<file path="src/rtl/host_cmd_decoder_pkg.sv">
// Shared definitions for the host command decoder: opcodes, reply codes,
// FSM state encoding and the opcode decode helper.
package host_cmd_decoder_pkg;

    localparam int unsigned TIMEOUT_CYCLES_DEFAULT = 1048576;

    // Host command bytes (ASCII)
    localparam logic [7:0] OP_START = 8'h73;  // 's'
    localparam logic [7:0] OP_STOP  = 8'h78;  // 'x'
    localparam logic [7:0] OP_READ  = 8'h72;  // 'r'
    localparam logic [7:0] OP_WRITE = 8'h77;  // 'w' + 1 arg
    localparam logic [7:0] OP_DELAY = 8'h64;  // 'd' + 1 arg
    localparam logic [7:0] OP_ECHO  = 8'h65;  // 'e' + 1 arg

    // Reply bytes (ASCII)
    localparam logic [7:0] REPLY_OK      = 8'h4B;  // 'K'
    localparam logic [7:0] REPLY_UNKNOWN = 8'h3F;  // '?'
    localparam logic [7:0] REPLY_ERROR   = 8'h21;  // '!'

    typedef enum logic [2:0] {
        ST_IDLE,
        ST_GET_ARG,
        ST_ISSUE,
        ST_STROBE,
        ST_WAIT_DONE,
        ST_SEND
    } state_t;

    // Command index; doubles as the bit position of its strobe
    typedef enum logic [2:0] {
        CMD_START = 3'd0,
        CMD_STOP  = 3'd1,
        CMD_READ  = 3'd2,
        CMD_WRITE = 3'd3,
        CMD_DELAY = 3'd4,
        CMD_ECHO  = 3'd5
    } cmd_t;

    typedef struct packed {
        logic valid;
        logic has_arg;
        cmd_t cmd;
    } op_decode_t;

    function automatic op_decode_t decode_op(input logic [7:0] b);
        op_decode_t d;
        d.valid   = 1'b1;
        d.has_arg = 1'b0;
        d.cmd     = CMD_START;
        case (b)
            OP_START: d.cmd = CMD_START;
            OP_STOP:  d.cmd = CMD_STOP;
            OP_READ:  d.cmd = CMD_READ;
            OP_WRITE: begin d.cmd = CMD_WRITE; d.has_arg = 1'b1; end
            OP_DELAY: begin d.cmd = CMD_DELAY; d.has_arg = 1'b1; end
            OP_ECHO:  begin d.cmd = CMD_ECHO;  d.has_arg = 1'b1; end
            default:  d.valid = 1'b0;
        endcase
        return d;
    endfunction

    // Commands whose reply is the byte returned by the BDM controller
    function automatic logic returns_data(input cmd_t c);
        return (c == CMD_READ) || (c == CMD_ECHO);
    endfunction

endpackage

</file>
<file path="src/rtl/host_cmd_decoder_if.sv">
// Host UART + BDM controller signal bundle for the command decoder.
// slave: the decoder side; master: the host/BDM side driving it.
interface host_cmd_decoder_if;
    logic [7:0] rx_data;
    logic       rx_valid;
    logic [7:0] tx_data;
    logic       tx_start;
    logic       tx_busy;
    logic       do_start_mcu;
    logic       do_stop_mcu;
    logic       do_read;
    logic       do_write;
    logic       do_delay;
    logic       do_echo_test;
    logic [7:0] cmd_data;
    logic       bdm_ready;
    logic       bdm_valid;
    logic [7:0] bdm_data;
    logic       overrun;
    logic       busy;

    modport slave (
        input  rx_data, rx_valid, tx_busy, bdm_ready, bdm_valid, bdm_data,
        output tx_data, tx_start, do_start_mcu, do_stop_mcu, do_read, do_write,
               do_delay, do_echo_test, cmd_data, overrun, busy
    );

    modport master (
        output rx_data, rx_valid, tx_busy, bdm_ready, bdm_valid, bdm_data,
        input  tx_data, tx_start, do_start_mcu, do_stop_mcu, do_read, do_write,
               do_delay, do_echo_test, cmd_data, overrun, busy
    );
endinterface

</file>
<file path="src/rtl/host_cmd_decoder.sv">
// Decodes single-byte host commands (optionally followed by one argument
// byte), hands them to the BDM controller as one-cycle strobes, waits for
// completion with a timeout, and returns a one-byte reply to the host.
module host_cmd_decoder
    import host_cmd_decoder_pkg::*;
#(
    parameter int unsigned TIMEOUT_CYCLES = TIMEOUT_CYCLES_DEFAULT
) (
    input  logic              clk,
    input  logic              rst,
    host_cmd_decoder_if.slave bus
);

    localparam int unsigned           CNT_W   = $clog2(TIMEOUT_CYCLES + 1);
    localparam logic [CNT_W-1:0]      CNT_MAX = CNT_W'(TIMEOUT_CYCLES);

    state_t           state_q,     state_d;
    cmd_t             cmd_q,       cmd_d;
    logic [7:0]       cmd_data_q,  cmd_data_d;
    logic [7:0]       result_q,    result_d;
    logic             got_valid_q, got_valid_d;
    logic [CNT_W-1:0] cnt_q,       cnt_d;
    logic [7:0]       tx_data_q,   tx_data_d;
    logic [5:0]       strobe_q,    strobe_d;
    logic             overrun_q,   overrun_d;

    logic [CNT_W-1:0] cnt_inc;
    op_decode_t       rx_dec;

    assign rx_dec  = decode_op(bus.rx_data);
    assign cnt_inc = cnt_q + CNT_W'(1);

    // Next-state, datapath and strobe generation
    always_comb begin
        state_d     = state_q;
        cmd_d       = cmd_q;
        cmd_data_d  = cmd_data_q;
        result_d    = result_q;
        got_valid_d = got_valid_q;
        cnt_d       = cnt_q;
        tx_data_d   = tx_data_q;
        strobe_d    = '0;
        overrun_d   = overrun_q;

        // Bytes arriving while a command is in flight are dropped
        if (bus.rx_valid && (state_q != ST_IDLE) && (state_q != ST_GET_ARG)) begin
            overrun_d = 1'b1;
        end

        case (state_q)
            ST_IDLE: begin
                if (bus.rx_valid) begin
                    if (!rx_dec.valid) begin
                        tx_data_d = REPLY_UNKNOWN;
                        state_d   = ST_SEND;
                    end else begin
                        cmd_d   = rx_dec.cmd;
                        state_d = rx_dec.has_arg ? ST_GET_ARG : ST_ISSUE;
                    end
                end
            end
            ST_GET_ARG: begin
                if (bus.rx_valid) begin
                    cmd_data_d = bus.rx_data;
                    state_d    = ST_ISSUE;
                end
            end
            ST_ISSUE: begin
                // Strobe is loaded into a flop here so bdm_ready never
                // reaches the do_* outputs combinationally.
                if (bus.bdm_ready) begin
                    strobe_d[cmd_q] = 1'b1;
                    state_d         = ST_STROBE;
                end
            end
            ST_STROBE: begin
                cnt_d       = '0;
                got_valid_d = 1'b0;
                state_d     = ST_WAIT_DONE;
            end
            ST_WAIT_DONE: begin
                if (bus.bdm_valid) begin
                    result_d    = bus.bdm_data;
                    got_valid_d = 1'b1;
                end
                if (bus.bdm_ready) begin
                    state_d = ST_SEND;
                    if (returns_data(cmd_q)) begin
                        tx_data_d = (bus.bdm_valid || got_valid_q) ? result_d : REPLY_ERROR;
                    end else begin
                        tx_data_d = REPLY_OK;
                    end
                end else if (cnt_inc == CNT_MAX) begin
                    tx_data_d = REPLY_ERROR;
                    state_d   = ST_SEND;
                end else begin
                    cnt_d = cnt_inc;
                end
            end
            ST_SEND: begin
                if (!bus.tx_busy) begin
                    state_d = ST_IDLE;
                end
            end
            default: state_d = ST_IDLE;
        endcase
    end

    // State and datapath registers
    always_ff @(posedge clk) begin
        if (rst) begin
            state_q     <= ST_IDLE;
            cmd_q       <= CMD_START;
            cmd_data_q  <= '0;
            result_q    <= '0;
            got_valid_q <= 1'b0;
            cnt_q       <= '0;
            tx_data_q   <= '0;
            strobe_q    <= '0;
            overrun_q   <= 1'b0;
        end else begin
            state_q     <= state_d;
            cmd_q       <= cmd_d;
            cmd_data_q  <= cmd_data_d;
            result_q    <= result_d;
            got_valid_q <= got_valid_d;
            cnt_q       <= cnt_d;
            tx_data_q   <= tx_data_d;
            strobe_q    <= strobe_d;
            overrun_q   <= overrun_d;
        end
    end

    assign bus.do_start_mcu = strobe_q[CMD_START];
    assign bus.do_stop_mcu  = strobe_q[CMD_STOP];
    assign bus.do_read      = strobe_q[CMD_READ];
    assign bus.do_write     = strobe_q[CMD_WRITE];
    assign bus.do_delay     = strobe_q[CMD_DELAY];
    assign bus.do_echo_test = strobe_q[CMD_ECHO];
    assign bus.cmd_data     = cmd_data_q;
    assign bus.tx_data      = tx_data_q;
    assign bus.tx_start     = (state_q == ST_SEND) && !bus.tx_busy;
    assign bus.overrun      = overrun_q;
    assign bus.busy         = (state_q != ST_IDLE);

endmodule

</file>
<file path="src/flat_wrapper.sv">
// flat-port wrapper written by rule: the top's interface ports become plain ports
module host_cmd_decoder_flat import host_cmd_decoder_pkg::*;
#(
    parameter int unsigned TIMEOUT_CYCLES = TIMEOUT_CYCLES_DEFAULT
)
  (clk, rst, bus_rx_data, bus_rx_valid, bus_tx_busy, bus_bdm_ready, bus_bdm_valid, bus_bdm_data, bus_tx_data, bus_tx_start, bus_do_start_mcu, bus_do_stop_mcu, bus_do_read, bus_do_write, bus_do_delay, bus_do_echo_test, bus_cmd_data, bus_overrun, bus_busy);
  host_cmd_decoder_if bus_i ();
  input  logic clk;
  input  logic rst;
  input wire logic [$bits(bus_i.rx_data)-1:0] bus_rx_data;
  input wire logic [$bits(bus_i.rx_valid)-1:0] bus_rx_valid;
  input wire logic [$bits(bus_i.tx_busy)-1:0] bus_tx_busy;
  input wire logic [$bits(bus_i.bdm_ready)-1:0] bus_bdm_ready;
  input wire logic [$bits(bus_i.bdm_valid)-1:0] bus_bdm_valid;
  input wire logic [$bits(bus_i.bdm_data)-1:0] bus_bdm_data;
  output wire logic [$bits(bus_i.tx_data)-1:0] bus_tx_data;
  output wire logic [$bits(bus_i.tx_start)-1:0] bus_tx_start;
  output wire logic [$bits(bus_i.do_start_mcu)-1:0] bus_do_start_mcu;
  output wire logic [$bits(bus_i.do_stop_mcu)-1:0] bus_do_stop_mcu;
  output wire logic [$bits(bus_i.do_read)-1:0] bus_do_read;
  output wire logic [$bits(bus_i.do_write)-1:0] bus_do_write;
  output wire logic [$bits(bus_i.do_delay)-1:0] bus_do_delay;
  output wire logic [$bits(bus_i.do_echo_test)-1:0] bus_do_echo_test;
  output wire logic [$bits(bus_i.cmd_data)-1:0] bus_cmd_data;
  output wire logic [$bits(bus_i.overrun)-1:0] bus_overrun;
  output wire logic [$bits(bus_i.busy)-1:0] bus_busy;
  assign bus_i.rx_data = bus_rx_data;
  assign bus_i.rx_valid = bus_rx_valid;
  assign bus_i.tx_busy = bus_tx_busy;
  assign bus_i.bdm_ready = bus_bdm_ready;
  assign bus_i.bdm_valid = bus_bdm_valid;
  assign bus_i.bdm_data = bus_bdm_data;
  assign bus_tx_data = bus_i.tx_data;
  assign bus_tx_start = bus_i.tx_start;
  assign bus_do_start_mcu = bus_i.do_start_mcu;
  assign bus_do_stop_mcu = bus_i.do_stop_mcu;
  assign bus_do_read = bus_i.do_read;
  assign bus_do_write = bus_i.do_write;
  assign bus_do_delay = bus_i.do_delay;
  assign bus_do_echo_test = bus_i.do_echo_test;
  assign bus_cmd_data = bus_i.cmd_data;
  assign bus_overrun = bus_i.overrun;
  assign bus_busy = bus_i.busy;
  host_cmd_decoder #(.TIMEOUT_CYCLES(TIMEOUT_CYCLES)) u_core (.clk(clk), .rst(rst), .bus(bus_i));
endmodule
</file>
<file path="config.mk">
export PLATFORM = asap7
export DESIGN_NAME = host_cmd_decoder_flat
export DESIGN_NICKNAME = d
export VERILOG_FILES = /design/src/rtl/host_cmd_decoder_pkg.sv /design/src/rtl/host_cmd_decoder_if.sv /design/src/rtl/host_cmd_decoder.sv /design/src/flat_wrapper.sv
export SDC_FILE = /design/constraint.sdc
export NUM_CORES = 1
export LEC_CHECK = 0
export ABC_CLOCK_PERIOD_IN_PS = 500
export BUFFER_PORTS_ARGS = -buffer_cell BUFx4_ASAP7_75t_R
export CAP_MARGIN = 5
export CORE_MARGIN = 1.5
export CORE_UTILIZATION = 62
export CORNER = TC
export CTS_CLUSTER_SIZE = 28
export DETAILED_ROUTE_END_ITERATION = 6
export GPL_TIMING_DRIVEN = 0
export PLACE_DENSITY = 0.86
export SLEW_MARGIN = 20
export SYNTH_ARGS = -nofsm -noshare
export SYNTH_HDL_FRONTEND = slang
export SYNTH_SLANG_ARGS = --single-unit
</file>
<file path="constraint.sdc">
# times in ps, capacitances in fF
create_clock -name clk -period 500 [get_ports clk]
set_input_delay 50 -clock clk [delete_from_list [all_inputs] [get_ports clk]]
set_output_delay 50 -clock clk [all_outputs]
set_load 1 [all_outputs]
</file>
==> flow_summary_export.csv, run 1 <==
group,metric,value,unit
outcome,status,"finished, final reports clean",
synthesis,ys_warn_count,1,
clock_network,cts_hold_buf,0,
power,totalPowerFinal,0.509,mW
sta,max_freq,2.79,GHz
sta,layout_min_cycle_time,359,ps
placement,place.port_buffers,45,
synthesis,syn_nets,389,
synthesis,ys_seq_elements,59,
placement,post-dp-hpwl,642,um
clock_network,clockRootBuffer,"BUFx2",
setup_path,r2r_cells,8,
sta,drv_slew,0,
synthesis,synth_comb_area_leader,"simple AND/OR/NAND/NOR gates",
sta,relSlewSlack,76.9,%
placement,gp_congestion,0.540,
route,routed_wl,841,um
synthesis,synth.distinct_cells,32,
sta,fin_crit_sh,71.7,%
sta,rsz0062_at_grt,"no",
route,first_pass_iters,2,
setup_path,required,557,ps
clock_network,clock_latency,62,ps
clock_network,path_clk_slew,34,ps
setup_path,r2r_setup_slack,141,ps
setup_path,crit_path_start_kind,"flip-flop",
layout,nets,445,
job,cap_violations,0,
setup_path,critPathLaunch,"u_core.cnt_q[0]",
route,viasPerCell,6.92,
sta,tightest_slew,73.8,ps
floorplan,io_pins,47,
sta,hold_viol,0,
setup_path,path_class,"flip-flop to flip-flop",
power,powerDensity,9550,nW/um^2
sta,finalClockSkew,6.07,ps
clock_network,numCtsBuffers,9,
route,wl_m3,407,um
clock_network,cts_tree,"built",
worst_hold_path,min_path_type,"input port to flip-flop",
synthesis,synth_area_per_cell,0.122,um^2
worst_hold_path,worstHoldEndpoint,"u_core.result_q[2]",
synthesis,synth-simple-area-share,29.6,%
synthesis,seq_area_frac_synth,38.3,%
route,m4WireLength,81,um
route,wl_m2,320,um
setup_path,endpoint_kind,"flip-flop",
synthesis,syn_inst,367,
route,drt_iter0_markers,53,
power,ir_drop,0.00286,V
placement,dp_cells,474,
clock_network,cts_buffer_depth,2,
floorplan,die_h,11.5,um
global_route,grt_pass1_wl,1410,um
setup_path,r2r_end,"u_core.bus.tx_data[7]",
clock_network,clock_sinks,59,
floorplan,dieArea,132,um^2
sta,fin_setup_tns,0,ps
global_route,overflow,0,
clock_network,cts.htree.levels,3,
layout,fin_util,75.1,%
floorplan,initial_core_util,63.3,%
setup_path,cp_data_arrival_time,416,ps
setup_path,r2r_start,"u_core.cnt_q[0]",
worst_hold_path,min_from,"bus_bdm_data[2]",
global_route,grt_pass1_vias,3217,
route,antenna_left,0,
clock_network,cts_resized,0,
global_route,grt_util_all_layers,7.79,%
layout,area_growth_syn_to_layout,18.6,%
layout,drive_gt1_share,31.5,%
setup_path,cp_max_fo,10,
clock_network,cts_setup_buffers,0,
sta,setup_viol,0,
route,drc,0,
synthesis,synth_fa_ha_area_share,0,%
route,wl_per_cell,1.72,um
synthesis,synth_xor_area_share,1.07,%
power,power.leakage,48.8,nW
synthesis,synth_compound_area_share,22.4,%
floorplan,core,71.0,um^2
layout,n_antenna_cell,0,
worst_hold_path,min_delay_path_depth,2,
floorplan,die_x,11.5,um
floorplan,rows,31,
route,vias,3393,
synthesis,netlist_area,44.9,um^2
global_route,grt_max_degree,11,
layout,instances_no_fill,490,
-- cells in the mapped netlist --
master | instances | area share, %
AND2x2 | 10 | 1.9
NOR3x1 | 1 | 0.36
XOR2x2 | 1 | 0.36
AO21x1 | 21 | 4.1
BUFx6f | 2 | 0.65
AND3x2 | 1 | 0.23
OR4x1 | 11 | 2.5
AOI211x1 | 4 | 1.6
OR2x4 | 1 | 0.26
AND4x1 | 6 | 1.4
OR5x1 | 1 | 0.26
AND3x1 | 30 | 5.8
AO22x1 | 1 | 0.29
NOR2x2 | 1 | 0.32
OR2x2 | 4 | 0.78
OA21x2 | 8 | 1.8
DFFHQNx1 | 59 | 38
BUFx2 | 17 | 2.8
AOI221x1 | 4 | 1.8
OAI21x1 | 12 | 3.1
XNOR2x2 | 2 | 0.71
AO32x1 | 5 | 1.3
AND5x1 | 3 | 0.78
OA211x2 | 24 | 6.2
INVx1 | 54 | 5.3
OR3x2 | 1 | 0.23
AO33x2 | 1 | 0.32
NAND2x1 | 34 | 6.6
OR4x2 | 1 | 0.26
NOR2x1 | 17 | 3.3
AOI21x1 | 7 | 1.8
OR3x1 | 23 | 4.5
-- power by group --
group          internal [mW]  switching, mW  total, mW
combinational         0.0912          0.103      0.194
sequential             0.178         0.0144      0.193
clock                 0.0690         0.0525      0.122
-- critical path: stages (launching register included) --
cell	delay, ps
DFFHQNx1	75
OR5x1	50
BUFx6f	24
OR3x2	44
OA211x2	39
BUFx6f	24
NOR2x2	15
NAND2x1	29
AO33x2	52
-- layer usage --
metal  part of all wire, %  vias up  track usage [%]
M3                      48      180             15.5
M1                       -     1384                -
M7                       0        -                0
M6                       0        0                0
M5                     3.6        0             2.55
M2                      38     1790             17.3
M4                     9.6       39             2.64
-- worst max-delay path by stage --
stage	endpoint	slack, ps	cells after the start
2_1_floorplan	u_core.state_q[0]	167	7
3_3_place_gp	u_core.bus.tx_data[7]	150	8
3_5_place_dp	u_core.bus.tx_data[7]	151	8
4_1_cts	u_core.bus.tx_data[7]	143	8
5_1_grt	u_core.bus.tx_data[7]	132	8
6_report	u_core.bus.tx_data[7]	141	8
-- flip-flops by register name, summed over array words and instances (netlist names), 3 cells and up --
signal               flops
u_core.cnt_q            21
u_core.result_q          8
u_core.cmd_q             3
u_core.bus.cmd_data      8
u_core.strobe_q          6
u_core.bus.tx_data       8
u_core.state_q           3
-- logic make-up (layout without fill, tap and decap cells) --
kind of cell           after synthesis  in the layout
AND/OR/NAND/NOR                    145            145
AO/OA/AOI/OAI                       87             87
buffers and inverters               73            134
flip-flops                          59             59
XOR/XNOR                             3              3
-- area by class of cell --
type                       instances  area (um^2)
buffer                            19         1.53
clock buffer                      15         1.90
clock inverter                     1       0.0729
fill                             362         17.7
inverter                          54         2.36
multi-input combinational        235         23.8
sequential                        59         17.2
tap                               62         1.81
timing repair buffer              45         4.59
-- cell usage in the layout, fill, tap and decap left out --
master    instances
BUFx24            1
OA21x2            8
OR4x1            11
BUFx4            45
OR3x2             1
XOR2x2            1
AO32x1            5
OAI21x1          12
BUFx10            3
AO33x2            1
NOR3x1            1
INVx1            54
NAND2x1          34
NOR2x2            1
XNOR2x2           2
OR2x2             4
OR4x2             1
AO21x1           21
OR3x1            23
INVx3             1
BUFx6f            2
AND5x1            3
OR2x4             1
OA211x2          24
BUFx2            27
AND3x1           30
AND3x2            1
AND2x2           10
AOI211x1          4
DFFHQNx1         59
AOI21x1           7
AOI221x1          4
AND4x1            6
NOR2x1           17
AO22x1            1
BUFx4f            1
OR5x1             1
-- through the flow --
| stage | cell area (um^2) | worst slack (ps) | hold slack (ps) |
|---|---|---|---|
| 6_report | 53.3 | 141 | 22.4 |
| 5_1_grt | 53.3 | 132 | 16.6 |
| 4_1_cts | 53.3 | 143 | 21.9 |
| 3_5_place_dp | 51.3 | 151 | 59.1 |
| 3_3_place_gp | 51.3 | 150 | 57.3 |
| 2_1_floorplan | 44.9 | 167 | 55.6 |
No activity file was read; power rests on OpenSTA's default activity.
==> run 2: changes to the inputs <==
--- a/config.mk
+++ b/config.mk
@@ -5,16 +5,16 @@
 export SDC_FILE = /design/constraint.sdc
 export NUM_CORES = 1
 export LEC_CHECK = 0
-export ABC_CLOCK_PERIOD_IN_PS = 500
+export ABC_CLOCK_PERIOD_IN_PS = 365
 export BUFFER_PORTS_ARGS = -buffer_cell BUFx4_ASAP7_75t_R
 export CAP_MARGIN = 5
 export CORE_MARGIN = 1.5
-export CORE_UTILIZATION = 62
+export CORE_UTILIZATION = 58
 export CORNER = TC
 export CTS_CLUSTER_SIZE = 28
 export DETAILED_ROUTE_END_ITERATION = 6
 export GPL_TIMING_DRIVEN = 0
-export PLACE_DENSITY = 0.86
+export PLACE_DENSITY = 0.82
 export SLEW_MARGIN = 20
 export SYNTH_ARGS = -nofsm -noshare
 export SYNTH_HDL_FRONTEND = slang
==> constraint.sdc (replaced) <==
# times in ps, capacitances in fF
create_clock -name clk -period 365 [get_ports clk]
set_input_delay 36.5 -clock clk [delete_from_list [all_inputs] [get_ports clk]]
set_output_delay 36.5 -clock clk [all_outputs]
set_load 1 [all_outputs]
==> run 2 against run 1 <==
Sequential share of layout area fell by 0.088 points. First-iteration DRC count rose by 1.9%. Largest power group unchanged. Total power rose by 38%. Via count rose by 0.29%. Clock skew rose by 0.37 ps.
==> flow_summary_export.csv, run 2 (same netlist as run 1, synthesis figures left out) <==
group,metric,value,unit
clock_network,cts.htree.levels,3,
route,routed_wl,874,um
sta,layout_min_cycle_time,359,ps
layout,instances_no_fill,493,
layout,most-common-layout-cells,"DFFHQNx1 (59), INVx1 (54), BUFx4 (45), NAND2x1 (34), AND3x1 (30)",
power,power_switching,0.235,mW
layout,fin_util,70.7,%
power,p_int,0.465,mW
setup_path,required,421,ps
layout,regMostFlops,"u_core.cnt_q",
sta,tightest_slew,75.2,ps
route,wl_per_cell,1.77,um
clock_network,clock_latency,62,ps
route,wl_m3,430,um
layout,drive_gt1_share,31.7,%
layout,largest_reg_flops,21,
sta,relSlewSlack,76.5,%
sta,hold_viol,0,
clock_network,clock_sinks,59,
power,power.leakage,49.0,nW
route,viasPerCell,6.90,
job,cap_violations,0,
outcome,status,"finished, final reports clean",
route,m4WireLength,68,um
power,powerDensity,13100,nW/um^2
route,drc,0,
sta,rsz0062_at_grt,"no",
route,vias,3403,
clock_network,cts_buffer_depth,2,
floorplan,initial_core_util,59.4,%
worst_hold_path,min_path_type,"input port to flip-flop",
layout,nets,446,
setup_path,cp_data_arrival_time,415,ps
sta,max_freq,2.78,GHz
clock_network,path_clk_slew,32,ps
clock_network,cts_tree,"built",
global_route,grt_pass1_vias,3313,
floorplan,die_x,11.8,um
power,switching_share,33.6,%
route,antenna_left,0,
setup_path,path_class,"flip-flop to flip-flop",
setup_path,endpoint_kind,"flip-flop",
global_route,overflow,0,
global_route,grt_pass1_wl,1460,um
layout,area_growth_syn_to_layout,19.0,%
global_route,grt_util_all_layers,7.93,%
sta,drv_slew,0,
clock_network,numCtsBuffers,9,
route,first_pass_iters,3,
global_route,grt_max_degree,11,
route,drt_iter0_markers,54,
layout,postLayoutCellArea,53.4,um^2
layout,final_common_cell,"DFFHQNx1",
power,pwr-share-clk,23.8,%
clock_network,cts_hold_buf,0,
power,seq_power_share,37.8,%
floorplan,io_pins,47,
placement,post-dp-hpwl,664,um
floorplan,core,75.6,um^2
sta,setup_viol,0,
floorplan,dieArea,139,um^2
clock_network,clockRootBuffer,"BUFx2",
power,power_frac_comb,38.4,%
floorplan,rows,32,
placement,place.port_buffers,45,
sta,fin_crit_sh,98.4,%
placement,post_dp_cell_area,51.4,um^2
setup_path,crit_path_start_kind,"flip-flop",
sta,fin_setup_tns,0,ps
setup_path,cp_max_fo,10,
layout,n_antenna_cell,0,
sta,finalClockSkew,6.44,ps
power,ir_drop,0.00443,V
placement,dp_cells,476,
placement,gp_congestion,0.543,
route,wl_m2,333,um
floorplan,die_h,11.8,um
==> run 2: changes by cell type in the layout (fill, tap and decap cells not counted), sizes merged <==
cell  delta
BUF      +1
==> run 2: path summary, 6_finish.rpt <==
kind	start	end	slack [ps]	cells past startpoint
setup / recovery	u_core.cnt_q[3]	u_core.bus.tx_data[7]	6	8
hold / removal	bus_bdm_data[4]	u_core.result_q[4]	10	2
setup reg to reg	u_core.cnt_q[3]	u_core.bus.tx_data[7]	6	8
hold reg to reg	u_core.cnt_q[15]	u_core.cnt_q[15]	60	1
==> run 2: layer usage <==
layer | vias to the layer above | track usage (%) | part of all wire, %
M2 | 1825 | 17.1 | 38
M7 | - | 0 | 0
M4 | 43 | 2.52 | 7.8
M6 | 0 | 0 | 0
M1 | 1386 | - | -
M3 | 149 | 16.1 | 49
M5 | 0 | 2.95 | 4.7
==> run 2: repair_timing <==
| item | CTS | global route |
|---|---|---|
| setup buffers | 0 | 1 |
| resized for setup | 0 | 0 |
| setup endpoints to repair | 0 | 1 |
==> run 2: power by group through the flow <==
stage	Sequential, mW	Clock [mW]	Combinational (mW)
after floorplan	0.271	0	0.202
after global placement	0.273	0	0.264
after detailed placement	0.274	0	0.266
after CTS	0.265	0.167	0.267
after global routing	0.266	0.173	0.283
final	0.264	0.166	0.269
==> run 2: layout make-up <==
cell class / count / area (um^2)
fillers: 418 / 22.2
flip-flops and latches: 59 / 17.2
multi-input cells: 235 / 23.8
clock inverters: 1 / 0.0729
repair buffers: 46 / 4.68
well taps: 64 / 1.87
plain buffers: 19 / 1.53
clock buffers: 15 / 1.90
inverters: 54 / 2.36
==> run 2: stage by stage <==
step | power (mW) | hold slack (ps) | setup WS (ps)
after detailed placement | 0.540 | 60.2 | 13.6
after floorplan | 0.473 | 55.6 | 32.4
final | 0.700 | 9.68 | 5.74
after CTS | 0.699 | 8.67 | 4.30
after global routing | 0.722 | 4.93 | 0.558
after global placement | 0.537 | 57.2 | 14.6
==> run 2: worst max-delay path, stage by stage (launching register included) <==
cell and delay, ps:
DFFHQNx1 67, OR5x1 54, BUFx6f 24, OR3x2 45, OA211x2 39, BUFx6f 24
NOR2x2 16, NAND2x1 29, AO33x2 52
==> run 3: changes to the inputs <==
--- a/config.mk
+++ b/config.mk
@@ -11,6 +11,7 @@
 export CORE_MARGIN = 1.5
 export CORE_UTILIZATION = 58
 export CORNER = TC
+export CTS_BUF_LIST = BUFx16f_ASAP7_75t_R
 export CTS_CLUSTER_SIZE = 28
 export DETAILED_ROUTE_END_ITERATION = 6
 export GPL_TIMING_DRIVEN = 0
==> run 3 against run 2 <==
Global-route usage is 0.21 points higher. Flip-flop and latch count is the same. Total power up 18%. Clock-buffer cell count shrank 5. Sequential power up 2%. Utilization rose by 2.1 points. Fmax increased by 1.7%. Critical endpoint unchanged.
==> flow_summary_export.csv, run 3 (same netlist as run 1, synthesis figures left out) <==
group,metric,value,unit
outcome,status,"finished, final reports clean",
sta,fin_crit_sh,96.8,%
route,viasPerCell,6.94,
global_route,grt_max_degree,11,
layout,area_growth_syn_to_layout,22.5,%
global_route,grt_pass1_wl,1480,um
sta,tightest_slew,74.9,ps
floorplan,dieArea,139,um^2
route,drc,0,
clock_network,cts_buffer_depth,2,
power,ir_drop,0.00475,V
floorplan,die_x,11.8,um
clock_network,cts_setup_buffers,0,
route,first_pass_iters,4,
clock_network,cts.htree.levels,3,
layout,instances_no_fill,493,
global_route,overflow,0,
sta,relSlewSlack,76.6,%
floorplan,io_pins,47,
layout,fin_util,72.8,%
route,antenna_left,0,
clock_network,cts_tree,"built",
sta,hold_ws,30.1,ps
placement,gp_congestion,0.543,
setup_path,cp_max_fo,10,
sta,setup_slack,11.8,ps
route,wl_per_cell,1.80,um
layout,regMostFlops,"u_core.cnt_q",
placement,post-dp-hpwl,664,um
global_route,grt_util_all_layers,8.14,%
clock_network,path_clk_slew,11,ps
setup_path,required,404,ps
clock_network,cts_hold_buf,0,
floorplan,initial_core_util,59.4,%
layout,largest_reg_flops,21,
clock_network,numCtsBuffers,9,
power,totalPowerFinal,0.822,mW
power,powerDensity,15000,nW/um^2
layout,n_antenna_cell,0,
layout,final_common_cell,"DFFHQNx1",
sta,hold_viol,0,
placement,pre_cts_ws,13.6,ps
floorplan,core,75.6,um^2
clock_network,cts_resized,0,
sta,fin_setup_tns,0,ps
power,power.leakage,51.9,nW
clock_network,clock_latency,47,ps
global_route,grt_pass1_vias,3272,
setup_path,path_class,"flip-flop to flip-flop",
setup_path,crit_path_start_kind,"flip-flop",
route,routed_wl,889,um
placement,place.port_buffers,45,
layout,most-common-layout-cells,"DFFHQNx1 (59), INVx1 (55), BUFx4 (45), NAND2x1 (34), AND3x1 (30)",
layout,fillerInstances,412,
sta,setup_viol,0,
layout,postLayoutCellArea,55.0,um^2
sta,layout_min_cycle_time,353,ps
sta,finalClockSkew,3.74,ps
route,drt_iter0_markers,47,
floorplan,rows,32,
clock_network,clockRootBuffer,"BUFx16f",
sta,max_freq,2.83,GHz
placement,dp_cells,476,
layout,nets,446,
placement,post_dp_cell_area,51.4,um^2
layout,drive_gt1_share,31.5,%
job,cap_violations,0,
worst_hold_path,min_path_type,"input port to flip-flop",
route,vias,3421,
setup_path,endpoint_kind,"flip-flop",
floorplan,die_h,11.8,um
setup_path,cp_data_arrival_time,392,ps
sta,drv_slew,0,
clock_network,clock_sinks,59,
sta,rsz0062_at_grt,"no",
-- run 3: final cells by class --
class	instances	area [um^2]	share of cell area, %
Multi-Input combinational cell	235	23.8	43.3
Tap cell	64	1.87	3.39
Sequential cell	59	17.2	31.3
Inverter	54	2.36	4.29
Clock buffer	10	3.21	5.83
Buffer	19	1.53	2.78
Timing Repair Buffer	46	4.68	8.51
Clock inverter	6	0.350	0.636
-- run 3: metal layers --
metal	track usage [%]	up-vias	wire, um
M1	-	1386	-
M2	17.7	1809	338
M3	16.3	183	433
M4	2.52	43	75
M5	3.22	0	42
M6	0	0	0
M7	0	-	0
-- run 3: worst max-delay path: stages, from the launching register on --
cell	delay (ps)
DFFHQNx1	61
OR5x1	54
BUFx6f	24
OR3x2	45
OA211x2	39
BUFx6f	24
NOR2x2	15
NAND2x1	29
AO33x2	52
-- run 3: power breakdown --
group	switching [mW]	internal (mW)
clock network	0.0929	0.191
logic	0.143	0.126
registers	0.0201	0.249
total	0.256	0.566
-- run 3: worst paths after layout --
kind | cells past startpoint | from | slack (ps) | end
max | 8 | u_core.cnt_q[3] | 12 | u_core.bus.tx_data[7]
min | 2 | bus_bdm_data[4] | 30 | u_core.result_q[4]
max reg2reg | 8 | u_core.cnt_q[3] | 12 | u_core.bus.tx_data[7]
min reg2reg | 1 | u_core.cnt_q[15] | 61 | u_core.cnt_q[15]
